File: config.mk
export PLATFORM = asap7
export DESIGN_NAME = adder_stim_check
export DESIGN_NICKNAME = d
export VERILOG_FILES = /design/src/rtl/adder_stim_check.sv
export SDC_FILE = /design/constraint.sdc
export NUM_CORES = 1
export LEC_CHECK = 0
export BUFFER_PORTS_ARGS = -buffer_cell BUFx3_ASAP7_75t_R
export CORE_ASPECT_RATIO = 0.6
export CORE_MARGIN = 1
export CORE_UTILIZATION = 45
export CORNER = WC
export CTS_CLUSTER_DIAMETER = 5
export DETAILED_ROUTE_END_ITERATION = 16
export PLACE_DENSITY = 0.69
export SYNTH_ARGS = -nofsm -noshare
export SYNTH_HDL_FRONTEND = slang
export SYNTH_SLANG_ARGS = --single-unit
File: constraint.sdc
# times in ps, capacitances in fF
create_clock -name clk -period 890 [get_ports clk]
set_clock_uncertainty 10 [all_clocks]
set_input_delay 44.5 -clock clk [delete_from_list [all_inputs] [get_ports clk]]
set_output_delay 44.5 -clock clk [all_outputs]
set_load 5 [all_outputs]
File: src/rtl/adder_stim_check.sv
// Stimulus/checker harness for three BITWIDTH-bit adders: drives one vector, waits SETTLE cycles,
// compares every adder against a full-width golden sum and keeps saturating error statistics.
module adder_stim_check #(
   parameter int unsigned BITWIDTH = 8,
   parameter int unsigned SETTLE   = 2
) (
   input  logic                clk,
   input  logic                rst,
   input  logic                in_valid,
   output logic                in_ready,
   input  logic [BITWIDTH-1:0] op_a,
   input  logic [BITWIDTH-1:0] op_b,
   input  logic                op_cin,
   output logic [BITWIDTH-1:0] bits_a,
   output logic [BITWIDTH-1:0] bits_b,
   output logic                carry_in,
   input  logic [BITWIDTH-1:0] sum_rca,
   input  logic [BITWIDTH-1:0] sum_prefix,
   input  logic [BITWIDTH-1:0] sum_cla,
   input  logic                cout_rca,
   input  logic                cout_prefix,
   input  logic                cout_cla,
   input  logic                clr_cnt,
   output logic                result_valid,
   output logic [2:0]          fail_mask,
   output logic [15:0]         err_rca,
   output logic [15:0]         err_prefix,
   output logic [15:0]         err_cla,
   output logic [15:0]         vec_cnt
);

   localparam logic [1:0] StIdle  = 2'd0;
   localparam logic [1:0] StWait  = 2'd1;
   localparam logic [1:0] StCheck = 2'd2;

   localparam logic [3:0]  SettleInit = 4'(SETTLE);
   localparam logic [15:0] CntMax     = 16'hFFFF;

   logic [1:0]          state_q, state_d;
   logic [3:0]          settle_q, settle_d;
   logic [BITWIDTH:0]   golden_q, golden_d;
   logic [BITWIDTH-1:0] bits_a_q, bits_a_d;
   logic [BITWIDTH-1:0] bits_b_q, bits_b_d;
   logic                carry_in_q, carry_in_d;
   logic [2:0]          fail_mask_q, fail_mask_d;
   logic                result_valid_q, result_valid_d;
   logic [15:0]         err_rca_q, err_rca_d;
   logic [15:0]         err_prefix_q, err_prefix_d;
   logic [15:0]         err_cla_q, err_cla_d;
   logic [15:0]         vec_cnt_q, vec_cnt_d;

   logic [2:0]          mismatch;
   logic                accept;
   logic                check;

   function automatic logic [15:0] sat_inc(input logic [15:0] cnt, input logic en);
      if (en && (cnt != CntMax)) begin
         return cnt + 16'd1;
      end
      return cnt;
   endfunction

   assign accept = (state_q == StIdle) && in_valid;
   assign check  = (state_q == StCheck);

   // Compare with carry-out included so overflow into bit BITWIDTH is checked too.
   assign mismatch[0] = ({cout_rca, sum_rca} != golden_q);
   assign mismatch[1] = ({cout_prefix, sum_prefix} != golden_q);
   assign mismatch[2] = ({cout_cla, sum_cla} != golden_q);

   always_comb begin
      state_d        = state_q;
      settle_d       = settle_q;
      golden_d       = golden_q;
      bits_a_d       = bits_a_q;
      bits_b_d       = bits_b_q;
      carry_in_d     = carry_in_q;
      fail_mask_d    = fail_mask_q;
      result_valid_d = 1'b0;

      unique case (state_q)
         StIdle: begin
            if (accept) begin
               bits_a_d   = op_a;
               bits_b_d   = op_b;
               carry_in_d = op_cin;
               golden_d   = {1'b0, op_a} + {1'b0, op_b} + {{BITWIDTH{1'b0}}, op_cin};
               settle_d   = SettleInit;
               state_d    = StWait;
            end
         end
         StWait: begin
            settle_d = settle_q - 4'd1;
            if (settle_q <= 4'd1) begin
               settle_d = 4'd0;
               state_d  = StCheck;
            end
         end
         StCheck: begin
            fail_mask_d    = mismatch;
            result_valid_d = 1'b1;
            state_d        = StIdle;
         end
         default: begin
            state_d = StIdle;
         end
      endcase
   end

   // A clear coinciding with a check edge suppresses that check's increments.
   always_comb begin
      err_rca_d    = err_rca_q;
      err_prefix_d = err_prefix_q;
      err_cla_d    = err_cla_q;
      vec_cnt_d    = vec_cnt_q;
      if (clr_cnt) begin
         err_rca_d    = 16'd0;
         err_prefix_d = 16'd0;
         err_cla_d    = 16'd0;
         vec_cnt_d    = 16'd0;
      end else if (check) begin
         err_rca_d    = sat_inc(err_rca_q, mismatch[0]);
         err_prefix_d = sat_inc(err_prefix_q, mismatch[1]);
         err_cla_d    = sat_inc(err_cla_q, mismatch[2]);
         vec_cnt_d    = sat_inc(vec_cnt_q, 1'b1);
      end
   end

   always_ff @(posedge clk or posedge rst) begin
      if (rst) begin
         state_q        <= StIdle;
         settle_q       <= 4'd0;
         golden_q       <= '0;
         bits_a_q       <= '0;
         bits_b_q       <= '0;
         carry_in_q     <= 1'b0;
         fail_mask_q    <= 3'b000;
         result_valid_q <= 1'b0;
      end else begin
         state_q        <= state_d;
         settle_q       <= settle_d;
         golden_q       <= golden_d;
         bits_a_q       <= bits_a_d;
         bits_b_q       <= bits_b_d;
         carry_in_q     <= carry_in_d;
         fail_mask_q    <= fail_mask_d;
         result_valid_q <= result_valid_d;
      end
   end

   always_ff @(posedge clk or posedge rst) begin
      if (rst) begin
         err_rca_q    <= 16'd0;
         err_prefix_q <= 16'd0;
         err_cla_q    <= 16'd0;
         vec_cnt_q    <= 16'd0;
      end else begin
         err_rca_q    <= err_rca_d;
         err_prefix_q <= err_prefix_d;
         err_cla_q    <= err_cla_d;
         vec_cnt_q    <= vec_cnt_d;
      end
   end

   assign in_ready     = (state_q == StIdle) && !rst;
   assign bits_a       = bits_a_q;
   assign bits_b       = bits_b_q;
   assign carry_in     = carry_in_q;
   assign result_valid = result_valid_q;
   assign fail_mask    = fail_mask_q;
   assign err_rca      = err_rca_q;
   assign err_prefix   = err_prefix_q;
   assign err_cla      = err_cla_q;
   assign vec_cnt      = vec_cnt_q;

endmodule

After elaboration in Yosys (flattened, before gate mapping)
Index checks and enable logic that the tools add are counted.
{ "classes": {"addsub": 7, "n_lt_le_gt_ge": 1, "n_eq_ne": 11, "mux": 35, "n_reduce_logical": 20} }
{ "ops": {"columns": ["cell", "n"], "rows": [
  ["$mux 16", 16],
  ["$add 16x1->16 const B", 4],
  ["$ne 16x16->1 const B", 4],
  ["$ne 9x9->1", 3],
  ["$reduce_and 2->1", 7],
  ["$mux 1", 13],
  ["$reduce_bool 2->1", 6],
  ["$add 8x8->9", 1],
  ["$add 9x1->9", 1],
  ["$mux 4", 2],
  ["$pmux 4 s2", 1],
  ["$logic_and 1x1->1", 5],
  ["$le 4x1->1 const B", 1],
  ["$mux 2", 2],
  ["$ne 2x2->1 const B", 2],
  ["$pmux 2 s2", 1],
  ["$sub 4x1->4 const B", 1],
  ["$eq 2x1->1 const B", 1],
  ["$eq 2x2->1 const B", 1],
  ["$logic_not 2->1", 1],
  ["$logic_not 1->1", 1]
]} }
{ "totals": {"regBits": 100, "inputBits": 48, "out_inout_bits": 86, "wordCells": 86} }

Longest topological paths before layout
Gate-level depths: netlist (run 1).
{ "logic_depth": {"ltp_word": 8, "ltp_mapped": 9, "ltp_nobuf": 9} }

Worst setup path after synthesis (run 1)
No wires, ideal clock.
{ "synth_path": {"path_kind": "input port to output port", "start": "input port rst", "end": "output port in_ready", "arrival_time_ps": 666.5, "required_time_ps": 835.5, "path_slack_ps": 169.0, "stages": 2, "path_buffers": 0, "path_cell_list": "INVx1 AND3x1"} }
{ "synth_between": {"elab_chain_len": 2} }
{ "synth_rtl": {"columns": ["item", "line_no", "source"], "rows": [
  ["start, declared", "8", "input logic rst,"],
  ["$logic_not 1->1", "165", "assign in_ready = (state_q == StIdle) && !rst;"],
  ["$logic_and 1x1->1", "165", null],
  ["end, declared", "10", "output logic in_ready,"]
]} }
No other way between the ends.

Worst setup path after layout (run 1)
{ "layout_path": {"start": "register err_cla_q[0], in the netlist err_cla[0]", "end": "register err_cla_q[10], in the netlist err_cla[10]"} }
{ "layout_between": {"elab_chain_len": 7, "elab_cells_between_ends": 12, "cone_classes": "add/sub: 1; eq/ne: 1; mux: 7; reduce/logical: 3"} }
{ "layout_rtl": {"columns": ["item", "line_no", "source"], "rows": [
  ["start, declared", "49", "logic [15:0] err_cla_q, err_cla_d;"],
  ["start signal, assigned", "160", "err_cla_q <= err_cla_d;"],
  ["parallel branches: the longest is 7 deep, another holds $add 16x1->16", null, null]
]} }
Several ways; the timed one is not identified. The select of a mux whose other input is x is not followed.
A chain may end at the register's enable or synchronous reset.

==> results.md, run 1 <==
| Quantity | This run | Unit |
|---|---|---|
| Result of the run | completed | - |
| Core region area | 187 | sq um |
| Fill count | 960 | - |
| Worst-margin pin slew | 254 | ps |
| Category of the most critical setup path | reg2reg | - |
| Final WS setup | 288 | ps |
| Synthesized-area fraction occupied by ao, oa, aoi and oai cells | 15.1 | % |
| Area share of and/or/nand/nor cells after synthesis | 21.2 | % |
| Max_cap viols | 0 | - |
| Most used standard cell by instance count after synthesis | DFFASRHQNx1_ASAP7_75t_R | - |
| Number of register bits inferred by synthesis | 100 | - |
| Warnings, synthesis | 1 | - |
| Number of nets in the finished design | 880 | - |
| Worst path max stage delay | 121 | ps |
| Share of the synthesized area in the top cell type | 44.5 | % |
| Hold_buf cts | 21 | - |
| Peak fanout along the critical path | 15 | - |
| Cells resized by post-CTS repair | 0 | - |
| # placed instances | 875 | - |
| Via count of the first global-routing pass | 5760 | - |
| Post-route non-filler standard cell count | 912 | - |
| Area grow syn2layout | 22.8 | % |
| Port bufs | 133 | - |
| Power density of the placed cells | 3060 | mW/mm^2 |
| Global-route wire length before repair | 2900 | microns |
| Clock tree from TritonCTS | done | - |
| Top flip-flop cell by instance count after synthesis | DFFASRHQNx1_ASAP7_75t_R | - |
| WL/cell | 2.01 | microns |
| Total vias in the final route | 6325 | - |
| CTS Buf Count | 9 | - |
| Fraction of layout instances using a drive strength above 1 | 42.6 | % |
| Crit path max-delay cell type | DFFASRHQNx1_ASAP7_75t_R | - |
| Detailed Place HPWL | 1400 | microns |
| Data required time of the critical path | 947 | ps |
| Number of rows in the core area | 39 | - |
| Number of nets with antenna violations after detailed routing | 0 | - |
| Adder and majority cell fraction of the synthesized area | 1.10 | % |
| CP Data Arrival Time | 660 | ps |
| Launching point of the worst reg2reg path | err_cla[0] | - |
| Top cells by count, synth | DFFASRHQNx1_ASAP7_75t_R (100), INVx1_ASAP7_75t_R (98), XNOR2x2_ASAP7_75t_R (45), AND2x2_ASAP7_75t_R (31), OR2x2_ASAP7_75t_R (31) | - |
| XOR/XNOR share of the synthesized area | 10.2 | % |
| Total count of max-transition violations in the final report | 0 | - |
| Gate Count Post-Synth | 591 | - |
| First DRT Iteration DRCs | 193 | - |
| Total non-filler cell area in the finished layout | 105 | sq um |
| CTS Root Cell | BUFx4_ASAP7_75t_R | - |
| GRT Resource Usage Total | 8.88 | % |
| Clock Pin Slew Worst Setup and Hold Paths | 43 | ps |
| Unrepaired setup endpoints after global routing | no | - |
| Leak Pwr | 1.21 | uW |
| Worst slew margin | 20.5 | % |
| Total Die Area | 250 | sq um |
| Pre-antenna DRT Iters | 4 | - |
| Chip width | 19.8 | microns |
| Setup-violating endpoint count in the final report | 0 | - |
| Proportion of synthesized chip area in sequential cells | 44.5 | % |
| Critical-path cell list | OR3x1, OR4x1, OR3x1, NAND2x1, OR4x1, AND3x1 | - |
| Leading post-synthesis cells by cell area | DFFASRHQNx1_ASAP7_75t_R (45%), XNOR2x2_ASAP7_75t_R (8.5%), INVx1_ASAP7_75t_R (5.0%) | - |
| Netlist area before placement | 85.2 | sq um |
| Classification of the worst-slack hold path | in2reg | - |
| Worst supply voltage drop on vdd | 1580 | uV |
| Final hold violations | 0 | - |
| Sink Count | 100 | - |
| Die H | 12.7 | microns |
| Startpoint kind of the worst setup timing path | flop | - |
| Final period util | 67.7 | % |
| Starting density of the core | 45.7 | % |
| Total congestion overflow after global routing | 0 | - |
| I/O Pins | 134 | - |
| Number of diodes added for antenna fixing | 0 | - |
| Routed wire length | 1840 | microns |
| Total Negative Setup Slacks | 0 | ps |
| Final weighted congestion in routability-driven placement | 0.559 | - |
| Worst slack, placed | 295 | ps |
| Maximum number of pins on one net before global-route repair | 60 | - |
| Via density per instance | 6.94 | - |
| Synth cell types | 39 | - |
| Post-synthesis cell type with the largest combined area | DFFASRHQNx1_ASAP7_75t_R | - |
| Element type at the critical path end | flop | - |
| Syn_area_per_cell | 0.144 | sq um |
| Number of buffers added for setup after CTS | 0 | - |
| Number of DRC violations after detailed routing | 0 | - |
| Worst setup path start | err_cla[0] | - |
| Post-detailed-placement cell area | 101 | sq um |
| Critical hold path startpoint | clr_cnt | - |
| Maximum clock insertion buffer count | 2 | - |
| Achievable Freq | 1660 | MHz |
| H-tree depth | 3 | - |
| Main combinational cell family by area after synthesis | simple AND/OR/NAND/NOR gates | - |
| Insertion delay to the later sink of the worst-skew pair | 97 | ps |
| Async set-or-reset flop fraction in the synthesized netlist | 100 | % |
| Shortest period the worst path allows | 602 | ps |
==> worst paths after layout <==
kind | to | cells past startpoint | slack, ps
setup / recovery | err_cla[10] | 6 | 288
hold / removal | err_rca[15] | 3 | 6
setup reg to reg | err_cla[10] | 6 | 288
hold reg to reg | fail_mask[1] | 1 | 77
max in group asynchronous | vec_cnt[8] | 5 | 621
min in group asynchronous | state_q[1] | 4 | 27
==> per-stage QoR <==
stage	hold WS, ps	power [uW]	util (%)
floorplan	59.5	231	-
global route	1.12	332	56.1
finish	6.43	320	56.1
global placement	75.0	263	54.4
CTS	2.63	322	56.0
detailed placement	75.5	264	54.4
==> registers in the layout (all words and copies together) (netlist names) <==
| signal | count |
|---|---|
| vec_cnt | 16 |
| golden_q | 9 |
| err_prefix | 16 |
| result_valid | 1 |
| bits_a | 8 |
| carry_in | 1 |
| bits_b | 8 |
| fail_mask | 3 |
| settle_q | 4 |
| err_cla | 16 |
| state_q | 2 |
| err_rca | 16 |
==> layout by cell type (no fill, tap or decap), types with 10 or more instances in the layout <==
master                   instances
AND2x2_ASAP7_75t_R              31
AND3x1_ASAP7_75t_R              27
AO21x1_ASAP7_75t_R              23
AOI21x1_ASAP7_75t_R             10
BUFx2_ASAP7_75t_R               25
BUFx3_ASAP7_75t_R              134
DFFASRHQNx1_ASAP7_75t_R        100
INVx1_ASAP7_75t_R               96
NOR2x1_ASAP7_75t_R              17
OA211x2_ASAP7_75t_R             13
OA21x2_ASAP7_75t_R              30
OAI21x1_ASAP7_75t_R             17
OR2x2_ASAP7_75t_R               31
OR3x1_ASAP7_75t_R               28
OR4x1_ASAP7_75t_R               13
TIEHIx1_ASAP7_75t_R            100
XNOR2x2_ASAP7_75t_R             45
==> power by group <==
| part | leakage (uW) | internal [uW] | switching (uW) |
|---|---|---|---|
| sequential | 0.207 | 99.8 | 15.7 |
| combinational | 0.977 | 71.2 | 75.3 |
| clock | 0.0272 | 23.1 | 33.7 |
==> kinds of logic (layout without fill, tap and decap cells) <==
family	after synthesis	in the layout
simple gates	189	189
buf+inv	128	272
compound gates	113	113
flops	100	100
xor+xnor	54	54
fa+ha+maj	6	6
other cells	1	100
==> cell type report <==
| class | instances | area, sq um | share of cell area [%] |
|---|---|---|---|
| timing repair buffer | 158 | 13.5 | 12.9 |
| multi-input combinational | 362 | 40.5 | 38.8 |
| inverter | 99 | 4.40 | 4.21 |
| clock inverter | 3 | 0.248 | 0.237 |
| tap | 78 | 2.27 | 2.17 |
| tie | 100 | 4.37 | 4.18 |
| clock buffer | 12 | 1.37 | 1.31 |
| sequential | 100 | 37.9 | 36.2 |
==> layer usage <==
layer	wire length [microns]	track usage [%]
M5	83	2.94
M7	0	0
M6	0	0
M3	793	15.1
M2	780	23.5
M4	178	2.72
==> worst max-delay path, delay by kind of cell (launching register included) <==
family        cells  cell delay, ps
flops             1             121
simple gates      6             438
Note: power is estimated with default switching activity, not from simulation.
==> run 2, diff against run 1 <==
Settings changed: ABC_AREA set to 1, PLACE_DENSITY 0.69 to 0.68.
Clock period 890 ps to 580 ps, I/O delays scaled along.
==> results.md, run 2 <==
| Quantity | This run | Unit | Delta |
|---|---|---|---|
| Unrepaired setup endpoints after global routing | no | - |  |
| Maximum clock insertion buffer count | 2 | - | unchanged |
| Top Family by Delay on Critical Path | simple AND/OR/NAND/NOR gates | - |  |
| Data required time of the critical path | 643 | ps | -304 ps |
| Maximum number of pins on one net before global-route repair | 65 | - | +8.3% |
| Classification of the worst-slack hold path | in2reg | - |  |
| M2 layer usage reported by global route | 23.6 | % | +0.15 points |
| Port bufs | 133 | - | unchanged |
| Syn_area_per_cell | 0.137 | sq um | -5.2% |
| Gate Count Post-Synth | 742 | - | +26% |
| Worst supply voltage drop on vdd | 2130 | uV | +35% |
| Total congestion overflow after global routing | 0 | - | unchanged |
| Share of the synthesized area in the top cell type | 37.4 | % | -7.1 points |
| Critical hold path startpoint | op_b[7] | - |  |
| Insertion delay to the later sink of the worst-skew pair | 100 | ps | +2 ps |
| Most used standard cell by instance count after synthesis | NAND2x1_ASAP7_75t_R | - |  |
| Total vias in the final route | 7342 | - | +16% |
| Number of diodes added for antenna fixing | 0 | - | unchanged |
| Sequential cell fraction of total power | 32.4 | % | -3.8 points |
| Final period util | 93.4 | % | +26 points |
| WL/cell | 1.88 | microns | -6.7% |
| Warnings, synthesis | 1 | - | unchanged |
| Post-synthesis cell type with the largest combined area | DFFASRHQNx1_ASAP7_75t_R | - |  |
| Chip width | 21.4 | microns | +8.2% |
| Shortest period the worst path allows | 542 | ps | -60.6 ps |
| Setup-violating endpoint count in the final report | 0 | - | unchanged |
| Setup slack on the worst flop-to-flop path | 38 | ps | -249 ps |
| Leading post-synthesis cells by cell area | DFFASRHQNx1_ASAP7_75t_R (37%), XOR2x2_ASAP7_75t_R (9.8%), NAND2x1_ASAP7_75t_R (9.6%) | - |  |
| Result of the run | completed | - |  |
| Total Die Area | 291 | sq um | +16% |
| Die H | 13.6 | microns | +7.6% |
| Global-route wire length before repair | 3400 | microns | +17% |
| Critical path's most frequent cell | NOR2x1_ASAP7_75t_R | - |  |
| Number of DRC violations after detailed routing | 0 | - | unchanged |
| I/O Pins | 134 | - | unchanged |
| Clock Pin Slew Worst Setup and Hold Paths | 43 | ps | about the same |
| Total count of max-transition violations in the final report | 0 | - | unchanged |
| Switching power | 263 | uW | +110% |
| GRT Resource Usage Total | 9.19 | % | +0.31 points |
| Sink Count | 100 | - | unchanged |
| Crit path max-delay cell type | DFFASRHQNx1_ASAP7_75t_R | - |  |
| Detailed Place HPWL | 1580 | microns | +13% |
| Netlist area before placement | 101 | sq um | +19% |
| Category of the most critical setup path | reg2reg | - |  |
| Worst setup path start | err_cla[1] | - |  |
| Number of register bits inferred by synthesis | 100 | - | unchanged |
| Part of the power in combinational logic | 52.7 | % | +6.6 points |
| Most common cell after layout, fill and taps aside | BUFx3_ASAP7_75t_R | - |  |
| First DRT Iteration DRCs | 129 | - | -33% |
| Hold_buf cts | 57 | - | +170% |
| Total Negative Setup Slacks | 0 | ps | unchanged |
| CTS Root Cell | BUFx4_ASAP7_75t_R | - |  |
| Top cells by count, synth | NAND2x1_ASAP7_75t_R (111), INVx1_ASAP7_75t_R (110), DFFASRHQNx1_ASAP7_75t_R (100), NOR2x1_ASAP7_75t_R (65), AOI21x1_ASAP7_75t_R (63) | - |  |
| Top flip-flop cell by instance count after synthesis | DFFASRHQNx1_ASAP7_75t_R | - |  |
| Hold-critical path endpoint | golden_q[8] | - |  |
| Critical-path cell list | NOR2x2, NAND3x2, NOR2x1, NAND2x1, INVx2, NAND2x2, AOI21x1, NOR2x1, NOR2x1 | - |  |
| Number of nets with antenna violations after detailed routing | 0 | - | unchanged |
| Core region area | 219 | sq um | +18% |
| CP Data Arrival Time | 605 | ps | -55 ps |
| Final hold violations | 0 | - | unchanged |
| Synth cell types | 34 | - | -13% |
| GR M3 Demand/Resource | 15.9 | % | +0.81 points |
| Clock network fraction of total power | 14.9 | % | -2.8 points |
| Startpoint kind of the worst setup timing path | flop | - |  |
| H-tree depth | 3 | - | unchanged |
| Area grow syn2layout | 23.6 | % |  |
| Starting density of the core | 46.2 | % | +0.56 points |
| Cells resized by post-CTS repair | 0 | - | unchanged |
| Number of nets in the finished design | 1090 | - | +24% |
| Highest-count cells in the layout ignoring fill and taps | BUFx3_ASAP7_75t_R (136), NAND2x1_ASAP7_75t_R (111), INVx1_ASAP7_75t_R (108), DFFASRHQNx1_ASAP7_75t_R (100), TIEHIx1_ASAP7_75t_R (100) | - |  |
| Routed wire length | 2120 | microns | +15% |
| Worst path max stage delay | 126 | ps | +6 ps |
| CTS Buf Count | 9 | - | unchanged |
| Async set-or-reset flop fraction in the synthesized netlist | 100 | % | unchanged |
| Sw Share | 43.6 | % | +4.6 points |
| Final weighted congestion in routability-driven placement | 0.554 | - | -0.88% |
| Proportion of synthesized chip area in sequential cells | 37.4 | % | -7.1 points |
| Clock tree from TritonCTS | done | - |  |
| Most used routing layer | M2 | - |  |
| Power density of the placed cells | 4810 | mW/mm^2 | +57% |
| Leak Pwr | 1.37 | uW | +13% |
| M4 track demand over resource | 3.07 | % | +0.35 points |
| Launching point of the worst reg2reg path | err_cla[1] | - |  |
| Peak fanout along the critical path | 11 | - | -4 |
| Via count of the first global-routing pass | 6766 | - | +17% |
| Worst-margin pin slew | 233 | ps | -21.5 ps |
| Worst hold path depth | 5 | - | +2 |
| Via density per instance | 6.50 | - | -6.2% |
| Number of rows in the core area | 42 | - | +7.7% |
| Reg2reg path depth | 9 | - | +3 |
| Number of buffers added for setup after CTS | 0 | - | unchanged |
| Internal power contribution | 339 | uW | +74% |
| Element type at the critical path end | flop | - |  |
| Worst slew margin | 27.3 | % | +6.7 points |
| Max_cap viols | 0 | - | unchanged |
| Pre-antenna DRT Iters | 3 | - | -1 |
| Achievable Freq | 1850 | MHz | +11% |
| Worst Path Buf+Inv | 1 | - | +1 |
| Final-layout worst hold slack | 13.0 | ps | +6.57 ps |
| Fraction of layout instances using a drive strength above 1 | 34.1 | % | -8.5 points |
| Worst r2r dst | err_cla[8] | - |  |
## run 2: stage by stage
stage,worst slack (ps),area [sq um],total power (uW),instances,util (%)
finish,38.2,125,603,1129,57.1
global route,14.5,125,627,1129,57.1
global placement,54.6,119,499,1051,54.3
floorplan,91.5,106,434,841,-
detailed placement,44.3,119,500,1051,54.3
CTS,41.1,125,605,1124,57.0
## run 2: power groups by stage
stage | sequential (uW) | combinational, uW | clock (uW)
after floorplan | 194 | 240 | 0
after global placement | 199 | 300 | 0
after detailed placement | 199 | 301 | 0
after CTS | 195 | 318 | 92.3
after global routing | 198 | 332 | 97.2
final | 195 | 318 | 89.6
## run 2: how the worst max path moves through the flow
stage | end | cells after the start
finish | err_cla[8] | 9
global route | err_cla[8] | 9
CTS | err_cla[8] | 9
detailed placement | err_cla[8] | 9
global placement | vec_cnt[0] | 9
floorplan | err_rca[11] | 9
## run 2: worst register-to-register path: stages, from the launching register on
cell and delay, ps:
DFFASRHQNx1_ASAP7_75t_R 126, NOR2x2_ASAP7_75t_R 48, NAND3x2_ASAP7_75t_R 34, NOR2x1_ASAP7_75t_R 48
NAND2x1_ASAP7_75t_R 33, INVx2_ASAP7_75t_R 23, NAND2x2_ASAP7_75t_R 29, AOI21x1_ASAP7_75t_R 96
NOR2x1_ASAP7_75t_R 47, NOR2x1_ASAP7_75t_R 23
## run 2: cells by family after synthesis
kind of cell | count (synthesis) | synth area share (%)
adders and majority gates | 4 | 0.662
buffers and inverters | 137 | 6.96
AOI/OAI and AO/OA | 172 | 18.5
and+or+nand+nor | 264 | 26.3
xor gates and xnor gates | 64 | 10.1
DFF | 100 | 37.4
other | 1 | 0.0432
## run 2: per-layer routing
layer | vias to the layer above | wire, microns | part of all wire [%]
M7 | - | 0 | 0
M6 | 0 | 0 | 0
M5 | 0 | 85 | 4.0
M4 | 109 | 188 | 8.9
M3 | 403 | 905 | 43
M2 | 4023 | 942 | 44
M1 | 2807 | - | -
## run 2: final cells by class
type                            instances  area (sq um)
Timing Repair Buffer                  206          17.1
Multi-Input combinational cell        504          56.3
Sequential cell                       100          37.9
Inverter                              119          5.39
Clock buffer                           13          1.44
Tap cell                               84          2.45
Fill cell                            1247          94.0
Clock inverter                          3         0.233
Tie cell                              100          4.37
==> run 3, diff against run 2 <==
Settings changed: CELL_PAD_IN_SITES_DETAIL_PLACEMENT set to 2, CELL_PAD_IN_SITES_GLOBAL_PLACEMENT set to 2, CORE_UTILIZATION 45 to 38, PLACE_DENSITY 0.68 to 0.83.
==> results.md, run 3 (synthesis results as in run 2) <==
| Quantity | This run | Unit | Delta |
|---|---|---|---|
| Result of the run | completed | - |  |
| Final weighted congestion in routability-driven placement | 0.529 | - | -4.4% |
| Power density of the placed cells | 4830 | mW/mm^2 | +0.36% |
| Worst-margin pin slew | 206 | ps | -26.9 ps |
| Final hold violations | 0 | - | unchanged |
| GR M3 Demand/Resource | 16.8 | % | +0.90 points |
| M4 track demand over resource | 2.55 | % | -0.52 points |
| Max_cap viols | 0 | - | unchanged |
| Area grow syn2layout | 23.7 | % | about the same |
| Number of DRC violations after detailed routing | 0 | - | unchanged |
| Most common cell after layout, fill and taps aside | BUFx3_ASAP7_75t_R | - |  |
| Global-route wire length before repair | 3900 | microns | +15% |
| Fraction of layout instances using a drive strength above 1 | 34.0 | % | -0.063 points |
| CTS Buf Count | 9 | - | unchanged |
| Number of nets with antenna violations after detailed routing | 0 | - | unchanged |
| Leak Pwr | 1.37 | uW | +0.17% |
| Die H | 14.7 | microns | +7.5% |
| Element type at the critical path end | flop | - |  |
| Hold_buf cts | 56 | - | -1.8% |
| Worst slew margin | 35.7 | % | +8.4 points |
| Clock Pin Slew Worst Setup and Hold Paths | 46 | ps | +3 ps |
| Setup slack on the worst flop-to-flop path | 36 | ps | -2 ps |
| Maximum number of pins on one net before global-route repair | 42 | - | -35% |
| Total non-filler cell area in the finished layout | 125 | sq um | about the same |
| H-tree depth | 3 | - | unchanged |
| Pre-antenna DRT Iters | 3 | - | unchanged |
| Total vias in the final route | 7460 | - | +1.6% |
| Data required time of the critical path | 635 | ps | -7 ps |
| WL/cell | 2.17 | microns | +16% |
| Setup-violating endpoint count in the final report | 0 | - | unchanged |
| Shortest period the worst path allows | 544 | ps | +2.48 ps |
| Insertion delay to the later sink of the worst-skew pair | 101 | ps | +2 ps |
| Achievable Freq | 1840 | MHz | -0.46% |
| M2 layer usage reported by global route | 23.2 | % | -0.41 points |
| Sink Count | 100 | - | unchanged |
| Clock tree from TritonCTS | done | - |  |
| Core region area | 261 | sq um | +19% |
| I/O Pins | 134 | - | unchanged |
| Post-detailed-placement cell area | 120 | sq um | +0.45% |
| Via count of the first global-routing pass | 7218 | - | +6.7% |
| Chip width | 23.1 | microns | +8.0% |
| Detailed Place HPWL | 1850 | microns | +17% |
| Category of the most critical setup path | reg2reg | - |  |
| Routed wire length | 2470 | microns | +16% |
| Peak fanout along the critical path | 11 | - | unchanged |
| Number of rows in the core area | 46 | - | +9.5% |
| Number of diodes added for antenna fixing | 0 | - | unchanged |
| Via density per instance | 6.57 | - | +0.98% |
| Most used routing layer | M2 | - |  |
| CTS Root Cell | BUFx4_ASAP7_75t_R | - |  |
| Classification of the worst-slack hold path | in2reg | - |  |
| CP Data Arrival Time | 600 | ps | -5 ps |
| Total congestion overflow after global routing | 0 | - | unchanged |
| Total count of max-transition violations in the final report | 0 | - | unchanged |
| Number of buffers added for setup after CTS | 0 | - | unchanged |
| Highest-count cells in the layout ignoring fill and taps | BUFx3_ASAP7_75t_R (134), NAND2x1_ASAP7_75t_R (111), INVx1_ASAP7_75t_R (108), DFFASRHQNx1_ASAP7_75t_R (100), TIEHIx1_ASAP7_75t_R (100) | - |  |
| Maximum clock insertion buffer count | 2 | - | unchanged |
| Worst supply voltage drop on vdd | 2010 | uV | -5.6% |
| Final period util | 93.8 | % | +0.43 points |
| GRT Resource Usage Total | 9.14 | % | -0.055 points |
| Unrepaired setup endpoints after global routing | no | - |  |
| Number of nets in the finished design | 1090 | - | unchanged |
| Port bufs | 133 | - | unchanged |
| Startpoint kind of the worst setup timing path | flop | - |  |
| Total design power | 605 | uW | +0.46% |
| First DRT Iteration DRCs | 104 | - | -19% |
| Total Die Area | 338 | sq um | +16% |
| Total Negative Setup Slacks | 0 | ps | unchanged |
| Starting density of the core | 38.8 | % | -7.4 points |
## run 3: changes by cell type in the layout (fill, tap and decap cells not counted), sizes merged
cell | previous run | this run
BUF | 219 | 217
INV | 122 | 123
## run 3: power breakdown
group | switching [uW] | internal, uW
Clock | 54.3 | 30.2
Combinational | 180 | 144
Sequential | 35.2 | 161
## run 3: per-layer routing
metal	part of all wire (%)	up-vias	wire length, microns
M7	0	-	0
M5	3.3	0	82
M4	5.6	108	138
M1	-	2806	-
M6	0	0	0
M3	45	296	1110
M2	46	4250	1130
## run 3: final timing paths
path	from	to	depth (start not counted)
max reg2reg	err_cla[1]	err_cla[0]	9
max in group asynchronous	rst	bits_a[7]	5
min reg2reg	settle_q[3]	settle_q[3]	1
min	op_a[0]	golden_q[0]	5
max	err_cla[1]	err_cla[0]	9
min in group asynchronous	rst	bits_a[0]	5
## run 3: critical path: stages (launching register included)
cell and delay (ps):
DFFASRHQNx1_ASAP7_75t_R 130, NOR2x2_ASAP7_75t_R 49, NAND3x2_ASAP7_75t_R 34, NOR2x1_ASAP7_75t_R 46
NAND2x1_ASAP7_75t_R 32, INVx2_ASAP7_75t_R 23, NAND2x2_ASAP7_75t_R 29, AOI21x1_ASAP7_75t_R 96
NAND2x1_ASAP7_75t_R 37, OAI21x1_ASAP7_75t_R 18
## run 3: final cells by class
type	instances	area [sq um]
multi-input cells	504	56.3
well taps	92	2.68
repair buffers	206	17.2
clock buffers	11	1.17
inverters	119	5.39
tie cells	100	4.37
fillers	1751	136
clock inverters	4	0.306
flip-flops and latches	100	37.9
## run 3: per-stage QoR
step | util [%] | hold slack (ps) | setup WS, ps | std cells
floorplan | - | 29.6 | 91.5 | 841
global placement | 45.8 | 56.4 | 45.7 | 1063
detailed placement | 45.8 | 58.2 | 34.9 | 1063
CTS | 48.0 | 1.25 | 32.1 | 1134
global route | 48.1 | 0.215 | 3.81 | 1136
finish | 48.1 | 9.85 | 35.7 | 1136
